==> config.mk <==
export PLATFORM = ihp-sg13g2
export DESIGN_NAME = mul4_seq_ctrl
export DESIGN_NICKNAME = d
export VERILOG_FILES = /design/src/rtl/mul4_seq_ctrl.sv
export SDC_FILE = /design/constraint.sdc
export NUM_CORES = 1
export LEC_CHECK = 0
export BUFFER_PORTS_ARGS = -buffer_cell sg13g2_buf_1
export CAP_MARGIN = 0
export CORE_ASPECT_RATIO = 0.5
export CORE_MARGIN = 25
export CORE_UTILIZATION = 66
export CTS_BUF_LIST = sg13g2_buf_8
export DETAILED_ROUTE_END_ITERATION = 8
export HOLD_SLACK_MARGIN = 0.02
export PLACE_DENSITY = 0.94
export SLEW_MARGIN = 0
export SYNTH_ARGS = -nofsm -noshare
export SYNTH_HDL_FRONTEND = slang
export SYNTH_SLANG_ARGS = --single-unit
==> constraint.sdc <==
create_clock -name clk -period 8 [get_ports clk]
set_clock_uncertainty 0.1 [all_clocks]
set_input_delay 0 -clock clk [delete_from_list [all_inputs] [get_ports clk]]
set_output_delay 0 -clock clk [all_outputs]
set_load 0.01 [all_outputs]
==> src/rtl/mul4_seq_ctrl.sv <==
// -----------------------------------------------------------------------------
// mul4_seq_ctrl
//
// Purpose:
//   Multi-cycle sequencer for the two-digit by two-digit unsigned multiply
//   {a1,a0} * {b1,b0} -> {y3,y2,y1,y0}.
//
//   A single WIDTH x WIDTH multiplier is shared across up to four partial
//   products. Each partial product is shifted into place and added into a
//   4*WIDTH-bit accumulator:
//
//       step0 : a0*b0
//       step1 : a0*b1 << WIDTH
//       step2 : a1*b0 << WIDTH
//       step3 : a1*b1 << 2*WIDTH
//
//   The full product always fits in 4*WIDTH bits, so the accumulator never
//   overflows.
//
//   Operands are captured when the input handshake completes, so changes on
//   a*/b* after that point have no effect on the result in progress.
//
// Build option:
//   MUL4_SEQ_ZERO_SKIP_EN
//     When defined, a step whose two digits are not both nonzero is skipped.
//     Such a step would only add zero.
//     - A 4-bit step mask is built when operands are accepted.
//     - Each MUL edge processes the lowest set mask bit, then clears it.
//     - An all-zero mask goes straight from IDLE to DONE with y = 0.
//     Results are identical in both builds; only latency changes.
//
// Ports:
//   clk        in   sole clock; all state updates on its rising edge
//   rst        in   synchronous, active-high reset (highest priority)
//   in_valid   in   operands a1/a0/b1/b0 are valid
//   in_ready   out  block can accept operands (IDLE)
//   a1, a0     in   high / low digit of A (WIDTH bits each)
//   b1, b0     in   high / low digit of B (WIDTH bits each)
//   out_valid  out  y3..y0 hold a completed product (DONE)
//   out_ready  in   consumer accepts the result
//   y3..y0     out  product digits, y3 is the most significant
//   busy       out  high while partial products are being accumulated (MUL)
// -----------------------------------------------------------------------------
module mul4_seq_ctrl #(
    parameter int WIDTH = 16
) (
    input  logic             clk,
    input  logic             rst,

    input  logic             in_valid,
    output logic             in_ready,
    input  logic [WIDTH-1:0] a1,
    input  logic [WIDTH-1:0] a0,
    input  logic [WIDTH-1:0] b1,
    input  logic [WIDTH-1:0] b0,

    output logic             out_valid,
    input  logic             out_ready,
    output logic [WIDTH-1:0] y3,
    output logic [WIDTH-1:0] y2,
    output logic [WIDTH-1:0] y1,
    output logic [WIDTH-1:0] y0,

    output logic             busy
);

    // Product and accumulator widths.
    localparam int PW = 2 * WIDTH;   // one partial product
    localparam int AW = 4 * WIDTH;   // accumulator / full result

    // FSM state encoding.
    localparam logic [1:0] ST_IDLE = 2'd0;
    localparam logic [1:0] ST_MUL  = 2'd1;
    localparam logic [1:0] ST_DONE = 2'd2;

    // -------------------------------------------------------------------------
    // State registers and their next-state values
    // -------------------------------------------------------------------------

    // Control.
    logic [1:0]       state_reg, state_next;
    logic [1:0]       step_reg,  step_next;

    // Datapath.
    logic [AW-1:0]    acc_reg,   acc_next;
    logic [AW-1:0]    y_reg,     y_next;

    // Captured operands.
    logic [WIDTH-1:0] a1_reg,    a1_next;
    logic [WIDTH-1:0] a0_reg,    a0_next;
    logic [WIDTH-1:0] b1_reg,    b1_next;
    logic [WIDTH-1:0] b0_reg,    b0_next;

`ifdef MUL4_SEQ_ZERO_SKIP_EN
    // One bit per partial-product step still to be processed.
    logic [3:0]       mask_reg,  mask_next;
    logic [3:0]       accept_mask;
`endif

    // -------------------------------------------------------------------------
    // Step selection
    //
    //   cur_step  : which partial product the MUL edge handles
    //   last_step : this MUL edge completes the operation
    // -------------------------------------------------------------------------
    logic [1:0] cur_step;
    logic       last_step;

`ifdef MUL4_SEQ_ZERO_SKIP_EN
    // A step only contributes when both of its digits are nonzero.
    // Bit order matches the step number: {a1*b1, a1*b0, a0*b1, a0*b0}.
    assign accept_mask = {(a1 != '0) && (b1 != '0),
                          (a1 != '0) && (b0 != '0),
                          (a0 != '0) && (b1 != '0),
                          (a0 != '0) && (b0 != '0)};

    // Lowest set bit of the remaining mask selects the step. The loop runs
    // from the top bit down, so the lowest set bit is assigned last and wins.
    always_comb begin
        cur_step = 2'd0;
        for (int i = 3; i >= 0; i--) begin
            if (mask_reg[i]) begin
                cur_step = 2'(i);
            end
        end
    end

    // Clearing the lowest set bit leaves zero exactly when one bit remains.
    assign last_step = ((mask_reg & (mask_reg - 4'd1)) == 4'd0);
`else
    assign cur_step  = step_reg;
    assign last_step = (step_reg == 2'd3);
`endif

    // -------------------------------------------------------------------------
    // Shared partial-product multiplier
    //
    // Step bit 1 picks the A digit and step bit 0 picks the B digit:
    //   00 -> a0*b0   01 -> a0*b1   10 -> a1*b0   11 -> a1*b1
    // -------------------------------------------------------------------------
    logic [WIDTH-1:0] op_a;
    logic [WIDTH-1:0] op_b;
    logic [PW-1:0]    pp;

    assign op_a = cur_step[1] ? a1_reg : a0_reg;
    assign op_b = cur_step[0] ? b1_reg : b0_reg;
    assign pp   = PW'(op_a) * PW'(op_b);

    // -------------------------------------------------------------------------
    // Shifted candidates, one per step
    //
    // Each candidate is the partial product moved to its digit weight:
    //   step0 -> weight 0, steps 1/2 -> weight WIDTH, step3 -> weight 2*WIDTH.
    // Only the candidate for the active step is added to the accumulator.
    // -------------------------------------------------------------------------
    logic [AW-1:0] pp_cand [4];

    generate
        for (genvar gi = 0; gi < 4; gi++) begin : g_pp_shift
            localparam int SH = (gi == 0) ? 0 :
                                (gi == 3) ? 2 * WIDTH : WIDTH;
            assign pp_cand[gi] = {{PW{1'b0}}, pp} << SH;
        end
    endgenerate

    logic [AW-1:0] pp_shifted;
    logic [AW-1:0] acc_sum;

    assign pp_shifted = pp_cand[cur_step];
    assign acc_sum    = acc_reg + pp_shifted;

    // -------------------------------------------------------------------------
    // Next-state logic
    // -------------------------------------------------------------------------
    always_comb begin
        // Default: hold every register.
        state_next = state_reg;
        step_next  = step_reg;
        acc_next   = acc_reg;
        y_next     = y_reg;
        a1_next    = a1_reg;
        a0_next    = a0_reg;
        b1_next    = b1_reg;
        b0_next    = b0_reg;
`ifdef MUL4_SEQ_ZERO_SKIP_EN
        mask_next  = mask_reg;
`endif

        case (state_reg)
            // Wait for operands. in_ready is high only here.
            ST_IDLE: begin
                if (in_valid) begin
                    a1_next    = a1;
                    a0_next    = a0;
                    b1_next    = b1;
                    b0_next    = b0;
                    acc_next   = '0;
                    step_next  = 2'd0;
                    state_next = ST_MUL;
`ifdef MUL4_SEQ_ZERO_SKIP_EN
                    mask_next  = accept_mask;
                    // No contributing step: the product is zero.
                    if (accept_mask == 4'd0) begin
                        y_next     = '0;
                        state_next = ST_DONE;
                    end
`endif
                end
            end

            // One partial product per edge. The final sum goes straight to y,
            // so y never shows a partially accumulated value.
            ST_MUL: begin
                acc_next  = acc_sum;
                step_next = step_reg + 2'd1;
`ifdef MUL4_SEQ_ZERO_SKIP_EN
                mask_next = mask_reg & (mask_reg - 4'd1);
`endif
                if (last_step) begin
                    y_next     = acc_sum;
                    state_next = ST_DONE;
                end
            end

            // Hold the result until the consumer takes it. y is left intact
            // on exit; only out_valid drops. Operands arriving in the same
            // cycle are not accepted, because in_ready is low here.
            ST_DONE: begin
                if (out_ready) begin
                    state_next = ST_IDLE;
                end
            end

            default: begin
                state_next = ST_IDLE;
            end
        endcase
    end

    // -------------------------------------------------------------------------
    // Registers
    // -------------------------------------------------------------------------
    always_ff @(posedge clk) begin
        if (rst) begin
            state_reg <= ST_IDLE;
            step_reg  <= 2'd0;
            acc_reg   <= '0;
            y_reg     <= '0;
            a1_reg    <= '0;
            a0_reg    <= '0;
            b1_reg    <= '0;
            b0_reg    <= '0;
`ifdef MUL4_SEQ_ZERO_SKIP_EN
            mask_reg  <= 4'd0;
`endif
        end else begin
            state_reg <= state_next;
            step_reg  <= step_next;
            acc_reg   <= acc_next;
            y_reg     <= y_next;
            a1_reg    <= a1_next;
            a0_reg    <= a0_next;
            b1_reg    <= b1_next;
            b0_reg    <= b0_next;
`ifdef MUL4_SEQ_ZERO_SKIP_EN
            mask_reg  <= mask_next;
`endif
        end
    end

    // -------------------------------------------------------------------------
    // Outputs (all taken from registered state)
    // -------------------------------------------------------------------------
    assign in_ready  = (state_reg == ST_IDLE);
    assign busy      = (state_reg == ST_MUL);
    assign out_valid = (state_reg == ST_DONE);

    // Split the result register into digits, y0 in the lowest WIDTH bits.
    logic [WIDTH-1:0] y_digit [4];

    generate
        for (genvar gi = 0; gi < 4; gi++) begin : g_y_split
            assign y_digit[gi] = y_reg[gi*WIDTH +: WIDTH];
        end
    endgenerate

    assign y0 = y_digit[0];
    assign y1 = y_digit[1];
    assign y2 = y_digit[2];
    assign y3 = y_digit[3];

endmodule

==> results.ini, run 1 <==
[synthesis]
synth_area_um2=49800
synth.distinct_cells=41
synth_flop_cell=dfrbpq_1
synthSimpleGateAreaFrac_pct=29.3
synth-xor-area-share_pct=16.2
yosysSeqAreaShare_pct=19.3
synth_compound_area_share_pct=21.0
synthMuxAreaShare_pct=2.63
synth_cells=4199
synth_seq_cells=196
synth_warnings=1
syn_avg_cell_area_um2=11.9
synth_comb_area_leader=simple AND/OR/NAND/NOR gates

[cells_and_area]
final_core_util_pct=71.7
instances_no_fill=4670
n_fill_cell=3417
layout_commonest_cell=nand2_1
layout-drive-gt1-share_pct=5.14
final_nets=4736
final_area_um2=53600
antennaDiodeCount=0
area_growth_syn_to_layout_pct=7.50
layout_common_cells=nand2_1 (745), buf_1 (569), xnor2_1 (407)

[critical_path]
critPathLaunchType=flip-flop
cp.arrival_ps=8070
critPathRequiredTime_ps=8100
crit_type=reg2reg
cpPeakStageDelay_ps=270
path_common_cell=buf_1
worst_setup_path_end_kind=flip-flop
cp_slowest_cell=nand3b_1
crit_path_max_fanout=8

[timing]
fmax_mhz=125
worstMarginPinSlew_ps=519
period_minus_slack_ps=7970
drv_fanout=1
finalHoldViolCount=0
whs_ps=110
finalSetupViolations=0
slew_viol_final=0
slew_headroom_pct=79.3
min_period_over_period_pct=99.6

[floorplanning]
die_w_um=439
nWellTaps=0
rows=51
start_util_pct=66.7
die-area_um2=107000
core-area_um2=74800
fp.dieH_um=244
ioPinCount=135

[drt]
first_iter_violations=3058
firstDrtPassIters=5
wl_per_cell_um=25.6
dr_wl_metal4_um=14800
vias=31649
wl_metal3_um=50900
detail_route.wirelength_um=119000
top_layer_used=Metal5
drc=0
ant_nets=0
wirelength_metal2_um=53100
viasPerCell=6.78

[clocking]
cts_num_sinks=196
htreeDepth=5
clock-root-buffer=buf_8
insertion_delay_ps=340
tritoncts=done
cts_buffers=49
clk_path_buf_depth=3
clkTransAtPathRegs_ps=30

[power]
power_density_nw_per_um2=52.6
power_mw=2.82
leakage_nw=1660
p_comb_share_pct=23.9
clockPowerShare_pct=27.2
seq_power_share_pct=48.8
p_int_mw=2.07
swShare_pct=26.6
power.switching_uw=750
ir_drop_mv=1.53

[placement]
port_buffers=134
dp_hpwl_um=90100
place_area_um2=49100
numPlacedInstances=4310
place_congestion=0.543

[flow_run]
cap_viol_max_count=0

[global_routing]
grt_max_degree=17
grt_usage_pct=13.1
grt_pass1_wl_um=174000
grt_antenna_before_repair=0
first_global_vias=27573
grt_overflow=0

[min_path]
holdCritPathClass=in2reg

[outcome]
status=finished, violations left
violations=max-fanout violations

## stage by stage
stage | setup TNS [ps] | worst slack [ps]
global route | -5180 | -437
global placement | 0 | 260
CTS | 0 | 21.1
finish | 0 | 30.4
floorplan | 0 | 1340
detailed placement | -305 | -145
## cell families (layout without fill, tap and decap cells)
logic type,after synthesis,count (layout)
and+or+nand+nor,1744,1744
AOI/OAI and AO/OA,1028,1028
buffers and inverters,601,877
other,1,196
DFF,196,196
xor gates and xnor gates,557,557
muxes,72,72
## critical path, delay by kind of cell, from the launching register on
kind	cells	cell delay, ps
multiplexers	3	520
flip-flops	1	250
AO/OA/AOI/OAI	8	840
XOR/XNOR	9	1480
buffers and inverters	40	3110
AND/OR/NAND/NOR	10	1530
## final cells by class
class / count / area, um2 / share of cell area, %
multi-input combinational: 3401 / 34600 / 64.6
sequential: 196 / 9610 / 17.9
timing repair buffer: 731 / 6250 / 11.7
tie: 196 / 1420 / 2.66
clock buffer: 49 / 1160 / 2.16
inverter: 93 / 506 / 0.945
clock inverter: 4 / 21.8 / 0.0406
## worst paths after layout
check / startpoint / to / slack (ps) / cells past startpoint
min: a1[7] / a1_reg[7] / 110 / 4
min reg2reg: y_reg[35] / y_reg[35] / 190 / 2
max reg2reg: cur_step[0] / y_reg[30] / 30 / 70
max: cur_step[0] / y_reg[30] / 30 / 70
## metal layers
layer	track usage, %	vias to the layer above
Metal1	-	14816
Metal2	31.1	14248
Metal3	21.1	2484
Metal4	1.16	101
Metal5	0	-
## synth_stat cells (56+ instances only)
library cell	n	area, um2
nand3_1	103	934
nor2_1	296	2150
a22oi_1	122	1320
mux2_1	69	1250
inv_1	93	506
dfrbpq_1	196	9600
buf_2	92	835
or2_1	74	671
nand4_1	56	610
a21o_1	137	1740
and2_1	119	1080
nand2b_1	65	590
xor2_1	150	2180
nor3_1	75	680
nor2b_1	60	544
nand2_1	749	5440
buf_1	310	2250
o21ai_1	319	2890
xnor2_1	407	5910
a21oi_1	376	3410
## power by group through the flow
stage | logic [mW] | registers [mW] | clock network (mW)
floorplan | 0.495 | 1.38 | 0
global placement | 0.544 | 1.39 | 0
detailed placement | 0.567 | 1.39 | 0
CTS | 0.595 | 1.37 | 0.769
global route | 0.724 | 1.38 | 0.820
finish | 0.674 | 1.38 | 0.767
## repair_timing
item / 4_1_cts / 5_1_grt
setup buffers: 11 / 223
hold endpoints to repair: 77 / 0
hold buffers: 74 / 0
resized for setup: 1 / 100
setup endpoints to repair: 6 / 21
gates cloned: 0 / 0
pin swaps: 6 / 159
Power figures use the tool's default switching activity.
==> inputs of run 2 (changes only) <==
CORE_UTILIZATION = 70   (was 66)
PLACE_DENSITY = 0.95   (was 0.94)
clock period = 10 ns   (was 8 ns; I/O delays follow)
==> run 2 against run 1 <==
The flow still finishes with violations (max-fanout violations); worst hold slack worse by 4.6 ps; wire length down 7.6%; global-route usage up 0.44 points; clock power down 19%; via count down 7.9%; die area down 4.8%; flip-flop and latch count unchanged; register-to-register slack better by 1000 ps; cell count down 6.4%; first-iteration DRC count down 20%; largest power group unchanged; power down 22%.
==> results.ini, run 2 (synthesis gave the netlist of run 1 again) <==
[global_routing]
first_global_vias=27499  ; was 27,573
grt_usage_pct=13.5  ; was 13.1%
grt-busiest-layer=Metal2  ; unchanged
use_metal2_pct=31.9  ; was 31.1%
grtUsagemetal3_pct=21.8  ; was 21.1%
grt_antenna_before_repair=0  ; unchanged
grt_pass1_wl_um=173000  ; was 174,000 um
grt_max_degree=17  ; unchanged
grt_overflow=0  ; unchanged
grt_use_metal4_pct=0.919  ; was 1.16%

[placement]
dp_hpwl_um=88900  ; was 90,100 um
place_area_um2=48600  ; was 49,100 um2
place_congestion=0.555  ; was 0.543
port_buffers=134  ; unchanged
numPlacedInstances=4253  ; was 4,310

[power]
p_int_mw=1.62  ; was 2.07 mW
swShare_pct=26.3  ; was 26.6%
leakage_nw=1470  ; was 1660 nW
power.switching_uw=578  ; was 750 uW
clockPowerShare_pct=28.1  ; was 27.2%
seq_power_share_pct=50.1  ; was 48.8%
ir_drop_mv=1.39  ; was 1.53 mV
p_comb_share_pct=21.8  ; was 23.9%
power_density_nw_per_um2=43.1  ; was 52.6 nW/um2

[outcome]
violations=max-fanout violations  ; unchanged
status=finished, violations left  ; unchanged

[floorplanning]
die_w_um=427  ; was 439 um
ioPinCount=135  ; unchanged
die-area_um2=102000  ; was 107,000 um2
fp.dieH_um=239  ; was 244 um
start_util_pct=71.4  ; was 66.7%
core-area_um2=69800  ; was 74,800 um2
rows=49  ; was 51
nWellTaps=0  ; unchanged

[cells_and_area]
layout_common_cells=nand2_1 (749), xnor2_1 (407), a21oi_1 (376)  ; was nand2_1 (745), buf_1 (569), xnor2_1 (407)
area_growth_syn_to_layout_pct=2.12  ; was 7.50%
final_area_um2=50900  ; was 53,600 um2
instances_no_fill=4373  ; was 4,670
final_core_util_pct=72.9  ; was 71.7%
layout-drive-gt1-share_pct=2.31  ; was 5.14%
layout_commonest_cell=nand2_1  ; unchanged
antennaDiodeCount=0  ; unchanged
n_fill_cell=3227  ; was 3,417
final_nets=4439  ; was 4,736

[timing]
drv_fanout=1  ; unchanged
rsz0062_at_grt=false
min_period_over_period_pct=89.7  ; was 99.6%
slew_viol_final=0  ; unchanged
fmax_mhz=111  ; was 125 MHz
setup_tns_ps=0  ; unchanged
finalHoldViolCount=0  ; unchanged
period_minus_slack_ps=8970  ; was 7970 ps
finalSetupViolations=0  ; unchanged
slew_headroom_pct=73.0  ; was 79.3%
worstMarginPinSlew_ps=678  ; was 519 ps

[critical_path]
crit_path_max_fanout=8  ; unchanged
worstRegToRegCells=49  ; was 70
worst_setup_path_end_kind=flip-flop  ; unchanged
cpPeakStageDelay_ps=360  ; was 270 ps
cp.arrival_ps=9080  ; was 8070 ps
critPathLaunch=cur_step[1]  ; was cur_step[0]
r2r_slack_ps=1030  ; was 30 ps
critPathLaunchType=flip-flop  ; unchanged
critPathRequiredTime_ps=10110  ; was 8100 ps
cp_slowest_cell=dfrbpq_1  ; was nand3b_1
crit_end=acc_reg[62]  ; was y_reg[30]
crit_type=reg2reg  ; unchanged
r2r-start=cur_step[1]  ; was cur_step[0]
r2r_end=acc_reg[62]  ; was y_reg[30]

[clocking]
cts_buffers=49  ; unchanged
cts_num_sinks=196  ; unchanged
clock-root-buffer=buf_8  ; unchanged
clk_path_buf_depth=3  ; unchanged
clkTransAtPathRegs_ps=50  ; was 30 ps
insertion_delay_ps=330  ; was 340 ps
htreeDepth=5  ; unchanged
tritoncts=done  ; unchanged
postCtsSetupBuffers=0  ; was 11

[drt]
wl_per_cell_um=25.2  ; was 25.6 um
firstDrtPassIters=7  ; was 5
drc=0  ; unchanged
vias=29161  ; was 31,649
viasPerCell=6.67  ; was 6.78
detail_route.wirelength_um=110000  ; was 119,000 um
first_iter_violations=2448  ; was 3,058
ant_nets=0  ; unchanged

[min_path]
holdCritPathClass=in2reg  ; unchanged

[flow_run]
cap_viol_max_count=0  ; unchanged

==> run 2: cell count changes in the layout (fill, tap and decap cells not counted), moves of 4 or more <==
| cell | before | now |
|---|---|---|
| dlygate4sd3_1 | 74 | 67 |
| a21o_1 | 133 | 137 |
| nand2_1 | 745 | 749 |
| mux2_1 | 52 | 69 |
| buf_2 | 75 | 0 |
| buf_4 | 8 | 0 |
| nand2_2 | 15 | 11 |
| a21oi_2 | 34 | 21 |
| buf_8 | 54 | 49 |
| a21o_2 | 5 | 1 |
| mux2_2 | 20 | 3 |
| a21oi_1 | 363 | 376 |
| buf_1 | 569 | 367 |
==> run 2: power groups by stage <==
stage	logic, mW	clock network (mW)	registers [mW]
2_1_floorplan	0.396	0	1.10
3_3_place_gp	0.425	0	1.11
3_5_place_dp	0.443	0	1.11
4_1_cts	0.462	0.619	1.10
5_1_grt	0.516	0.656	1.10
6_report	0.478	0.618	1.10
==> run 2: metrics by stage <==
stage,hold WS (ps),power (mW),setup slack [ps]
floorplan,5.76,1.50,3340
global route,102,2.27,487
CTS,71.5,2.18,1280
detailed placement,72.5,1.55,1360
global placement,66.8,1.53,1790
finish,105,2.20,1030
==> run 2: final cells by class <==
| cell class | count | area (um2) | share of cell area [%] |
|---|---|---|---|
| Clock buffer | 49 | 1160 | 2.27 |
| Inverter | 93 | 506 | 0.995 |
| Tie cell | 196 | 1420 | 2.79 |
| Multi-Input combinational cell | 3401 | 34400 | 67.6 |
| Timing Repair Buffer | 434 | 3760 | 7.38 |
| Sequential cell | 196 | 9600 | 18.9 |
| Clock inverter | 4 | 21.8 | 0.0428 |
==> run 2: metal layers <==
metal | up-vias | wire [um]
Metal1 | 14199 | -
Metal2 | 13164 | 50900
Metal3 | 1720 | 48600
Metal4 | 78 | 9730
Metal5 | - | 1160
==> run 2: worst min-delay path by stage <==
stage | from | endpoint | slack (ps) | depth (start not counted)
after CTS | in_valid | a1_reg[1] | 70 | 4
after global routing | a1[15] | a1_reg[15] | 100 | 4
after global placement | a0[9] | a0_reg[9] | 70 | 3
after detailed placement | b0[8] | b0_reg[8] | 70 | 3
final | in_valid | a1_reg[1] | 110 | 4
after floorplan | a0[0] | a0_reg[0] | 6 | 2
==> run 2: critical path: cells and delay by family, from the launching register on <==
family / cells / cell delay, ps
DFF: 1 / 360
xor gates and xnor gates: 8 / 1500
muxes: 2 / 540
AOI/OAI and AO/OA: 24 / 3870
and+or+nand+nor: 12 / 1740
buffers and inverters: 3 / 690
==> run 2: what timing repair did <==
action | in CTS | in global routing
hold buffers | 67 | 0
hold endpoints to repair | 67 | 0
gates resized for setup | 0 | 0
==> inputs of run 3 (changes only) <==
CORE_UTILIZATION = 40   (was 70)
PLACE_DENSITY = 0.64   (was 0.95)
==> run 3 against run 2 <==
The run still ends with max-fanout violations unresolved; global-route usage down 4.6 points; wire length grew 6.0%; critical endpoint unchanged; sequential power hardly changed; cell count rose by 0.46%; largest cell class unchanged; combinational power is 2% higher; worst hold slack got worse by 15 ps; setup slack better by 140 ps.
==> results.ini, run 3 (synthesis gave the netlist of run 1 again) <==
[clocking]
clkTransAtPathRegs_ps=30  ; was 50 ps
cts_buffers=49  ; unchanged
clock-root-buffer=buf_8  ; unchanged
cts_hold_buf=76  ; was 67
tritoncts=done  ; unchanged
cts_num_sinks=196  ; unchanged
insertion_delay_ps=340  ; was 330 ps
htreeDepth=5  ; unchanged
clk_path_buf_depth=3  ; unchanged
postCtsSetupBuffers=0  ; unchanged
ctsResizeCount=0  ; unchanged

[floorplanning]
die_w_um=549  ; was 427 um
nWellTaps=0  ; unchanged
die-area_um2=165000  ; was 102,000 um2
core-area_um2=123000  ; was 69,800 um2
start_util_pct=40.7  ; was 71.4%
rows=65  ; was 49
fp.dieH_um=300  ; was 239 um
ioPinCount=135  ; unchanged

[critical_path]
crit_type=reg2reg  ; unchanged
cp_slowest_cell=xnor2_1  ; was dfrbpq_1
worst_setup_path_end_kind=flip-flop  ; unchanged
cpPeakStageDelay_ps=360  ; about the same
r2r-start=cur_step[1]  ; unchanged
worstRegToRegCells=51  ; was 49
path_common_cell=xnor2_1
r2r_end=acc_reg[62]  ; unchanged
critPathLaunchType=flip-flop  ; unchanged
critPathLaunch=cur_step[1]  ; unchanged
r2r_slack_ps=1170  ; was 1030 ps
critPathRequiredTime_ps=10110  ; about the same
crit_path_max_fanout=8  ; unchanged
cp.arrival_ps=8940  ; was 9080 ps

[outcome]
violations=max-fanout violations  ; unchanged
status=finished, violations left  ; unchanged

[global_routing]
grt_antenna_before_repair=0  ; unchanged
grt_usage_pct=8.91  ; was 13.5%
grt_max_degree=17  ; unchanged
first_global_vias=26895  ; was 27,499
grt_pass1_wl_um=178000  ; was 173,000 um
grt_overflow=0  ; unchanged

[timing]
min_period_over_period_pct=88.3  ; was 89.7%
drv_fanout=1  ; unchanged
fmax_mhz=113  ; was 111 MHz
slew_headroom_pct=77.7  ; was 73.0%
rsz0062_at_grt=false  ; unchanged
finalHoldViolCount=0  ; unchanged
finalSetupViolations=0  ; unchanged
worstMarginPinSlew_ps=560  ; was 678 ps
slew_viol_final=0  ; unchanged
period_minus_slack_ps=8830  ; was 8970 ps
setup_tns_ps=0  ; unchanged

[drt]
first_iter_violations=1935  ; was 2,448
wl_per_cell_um=26.6  ; was 25.2 um
wl_metal3_um=51000  ; was 48,600 um
drc=0  ; unchanged
vias=28021  ; was 29,161
ant_nets=0  ; unchanged
wirelength_metal2_um=59100  ; was 50,900 um
firstDrtPassIters=5  ; was 7
detail_route.wirelength_um=117000  ; was 110,000 um
viasPerCell=6.38  ; was 6.67
dr_wl_metal4_um=6410  ; was 9730 um

[power]
power.switching_uw=564  ; was 578 uW
leakage_nw=4640  ; was 1470 nW
p_comb_share_pct=22.4  ; was 21.8%
clockPowerShare_pct=27.3  ; was 28.1%
swShare_pct=25.8  ; was 26.3%
seq_power_share_pct=50.3  ; was 50.1%
power_mw=2.19  ; was 2.20 mW
ir_drop_mv=3.54  ; was 1.39 mV
p_int_mw=1.62  ; about the same
power_density_nw_per_um2=42.8  ; was 43.1 nW/um2

[cells_and_area]
n_fill_cell=7910  ; was 3,227
area_growth_syn_to_layout_pct=2.60  ; was 2.12%
layout-drive-gt1-share_pct=2.39  ; was 2.31%
instances_no_fill=4393  ; was 4,373
layout_common_cells=nand2_1 (749), xnor2_1 (407), a21oi_1 (376)  ; unchanged
final_nets=4457  ; was 4,439
layout_commonest_cell=nand2_1  ; unchanged

[min_path]
holdCritPathClass=in2reg  ; unchanged
holdPathStages=5  ; was 4
min_to=acc_reg[8]  ; was a1_reg[1]
hold_start=in_valid  ; unchanged

[placement]
place_congestion=0.503  ; was 0.555
port_buffers=134  ; unchanged
numPlacedInstances=4262  ; was 4,253
dp_hpwl_um=97300  ; was 88,900 um

[flow_run]
cap_viol_max_count=0  ; unchanged

==> run 3: cell count changes in the layout (fill, tap and decap cells not counted), sizes merged <==
cell,before,now
antennanp,0,2
dlygate4sd3,67,76
buf,416,425
==> run 3: layer usage <==
layer | part of all wire (%) | global-route usage [%] | vias to the layer above
Metal5 | 0.41 | 0.104 | -
Metal3 | 44 | 14.4 | 933
Metal2 | 50 | 21.7 | 12826
Metal4 | 5.5 | 0.132 | 20
Metal1 | - | - | 14242
==> run 3: final cells by class <==
| type | count | area, um2 | share of cell area (%) |
|---|---|---|---|
| inverters | 93 | 506 | 0.990 |
| clock inverters | 4 | 21.8 | 0.0426 |
| diodes | 2 | 10.9 | 0.0213 |
| flip-flops and latches | 196 | 9600 | 18.8 |
| repair buffers | 452 | 3980 | 7.79 |
| clock buffers | 49 | 1160 | 2.26 |
| tie cells | 196 | 1420 | 2.78 |
| multi-input cells | 3401 | 34400 | 67.3 |
==> run 3: power groups by stage <==
stage | Sequential (mW) | Clock [mW] | Combinational (mW)
final | 1.10 | 0.597 | 0.489
after global routing | 1.10 | 0.641 | 0.536
after CTS | 1.10 | 0.606 | 0.482
after detailed placement | 1.11 | 0 | 0.463
after global placement | 1.11 | 0 | 0.455
after floorplan | 1.10 | 0 | 0.396
==> run 3: worst max path at each step <==
stage | end | depth (start not counted) | slack (ps)
2_1_floorplan | acc_reg[62] | 61 | 3340
3_3_place_gp | acc_reg[62] | 48 | 1580
3_5_place_dp | acc_reg[62] | 48 | 1310
4_1_cts | acc_reg[62] | 48 | 1270
5_1_grt | y_reg[63] | 51 | 270
6_report | acc_reg[62] | 51 | 1170
==> run 3: through the flow <==
| stage | util [%] | setup WS [ps] | hold slack, ps | instance area, um2 |
|---|---|---|---|---|
| after floorplan | - | 3340 | 5.76 | 51300 |
| after global placement | 39.7 | 1580 | 68.0 | 48700 |
| after detailed placement | 39.7 | 1310 | 75.2 | 48700 |
| after CTS | 41.7 | 1270 | 38.6 | 51100 |
| after global routing | 41.7 | 270 | 66.9 | 51100 |
| final | 41.7 | 1170 | 90.3 | 51100 |
==> run 3: worst max-delay path, delay by kind of cell, from the launching register on <==
kind / cells / cell delay [ps]
AOI/OAI and AO/OA: 24 / 3770
buffers and inverters: 5 / 940
muxes: 1 / 260
DFF: 1 / 270
and+or+nand+nor: 11 / 1470
xor gates and xnor gates: 10 / 1900
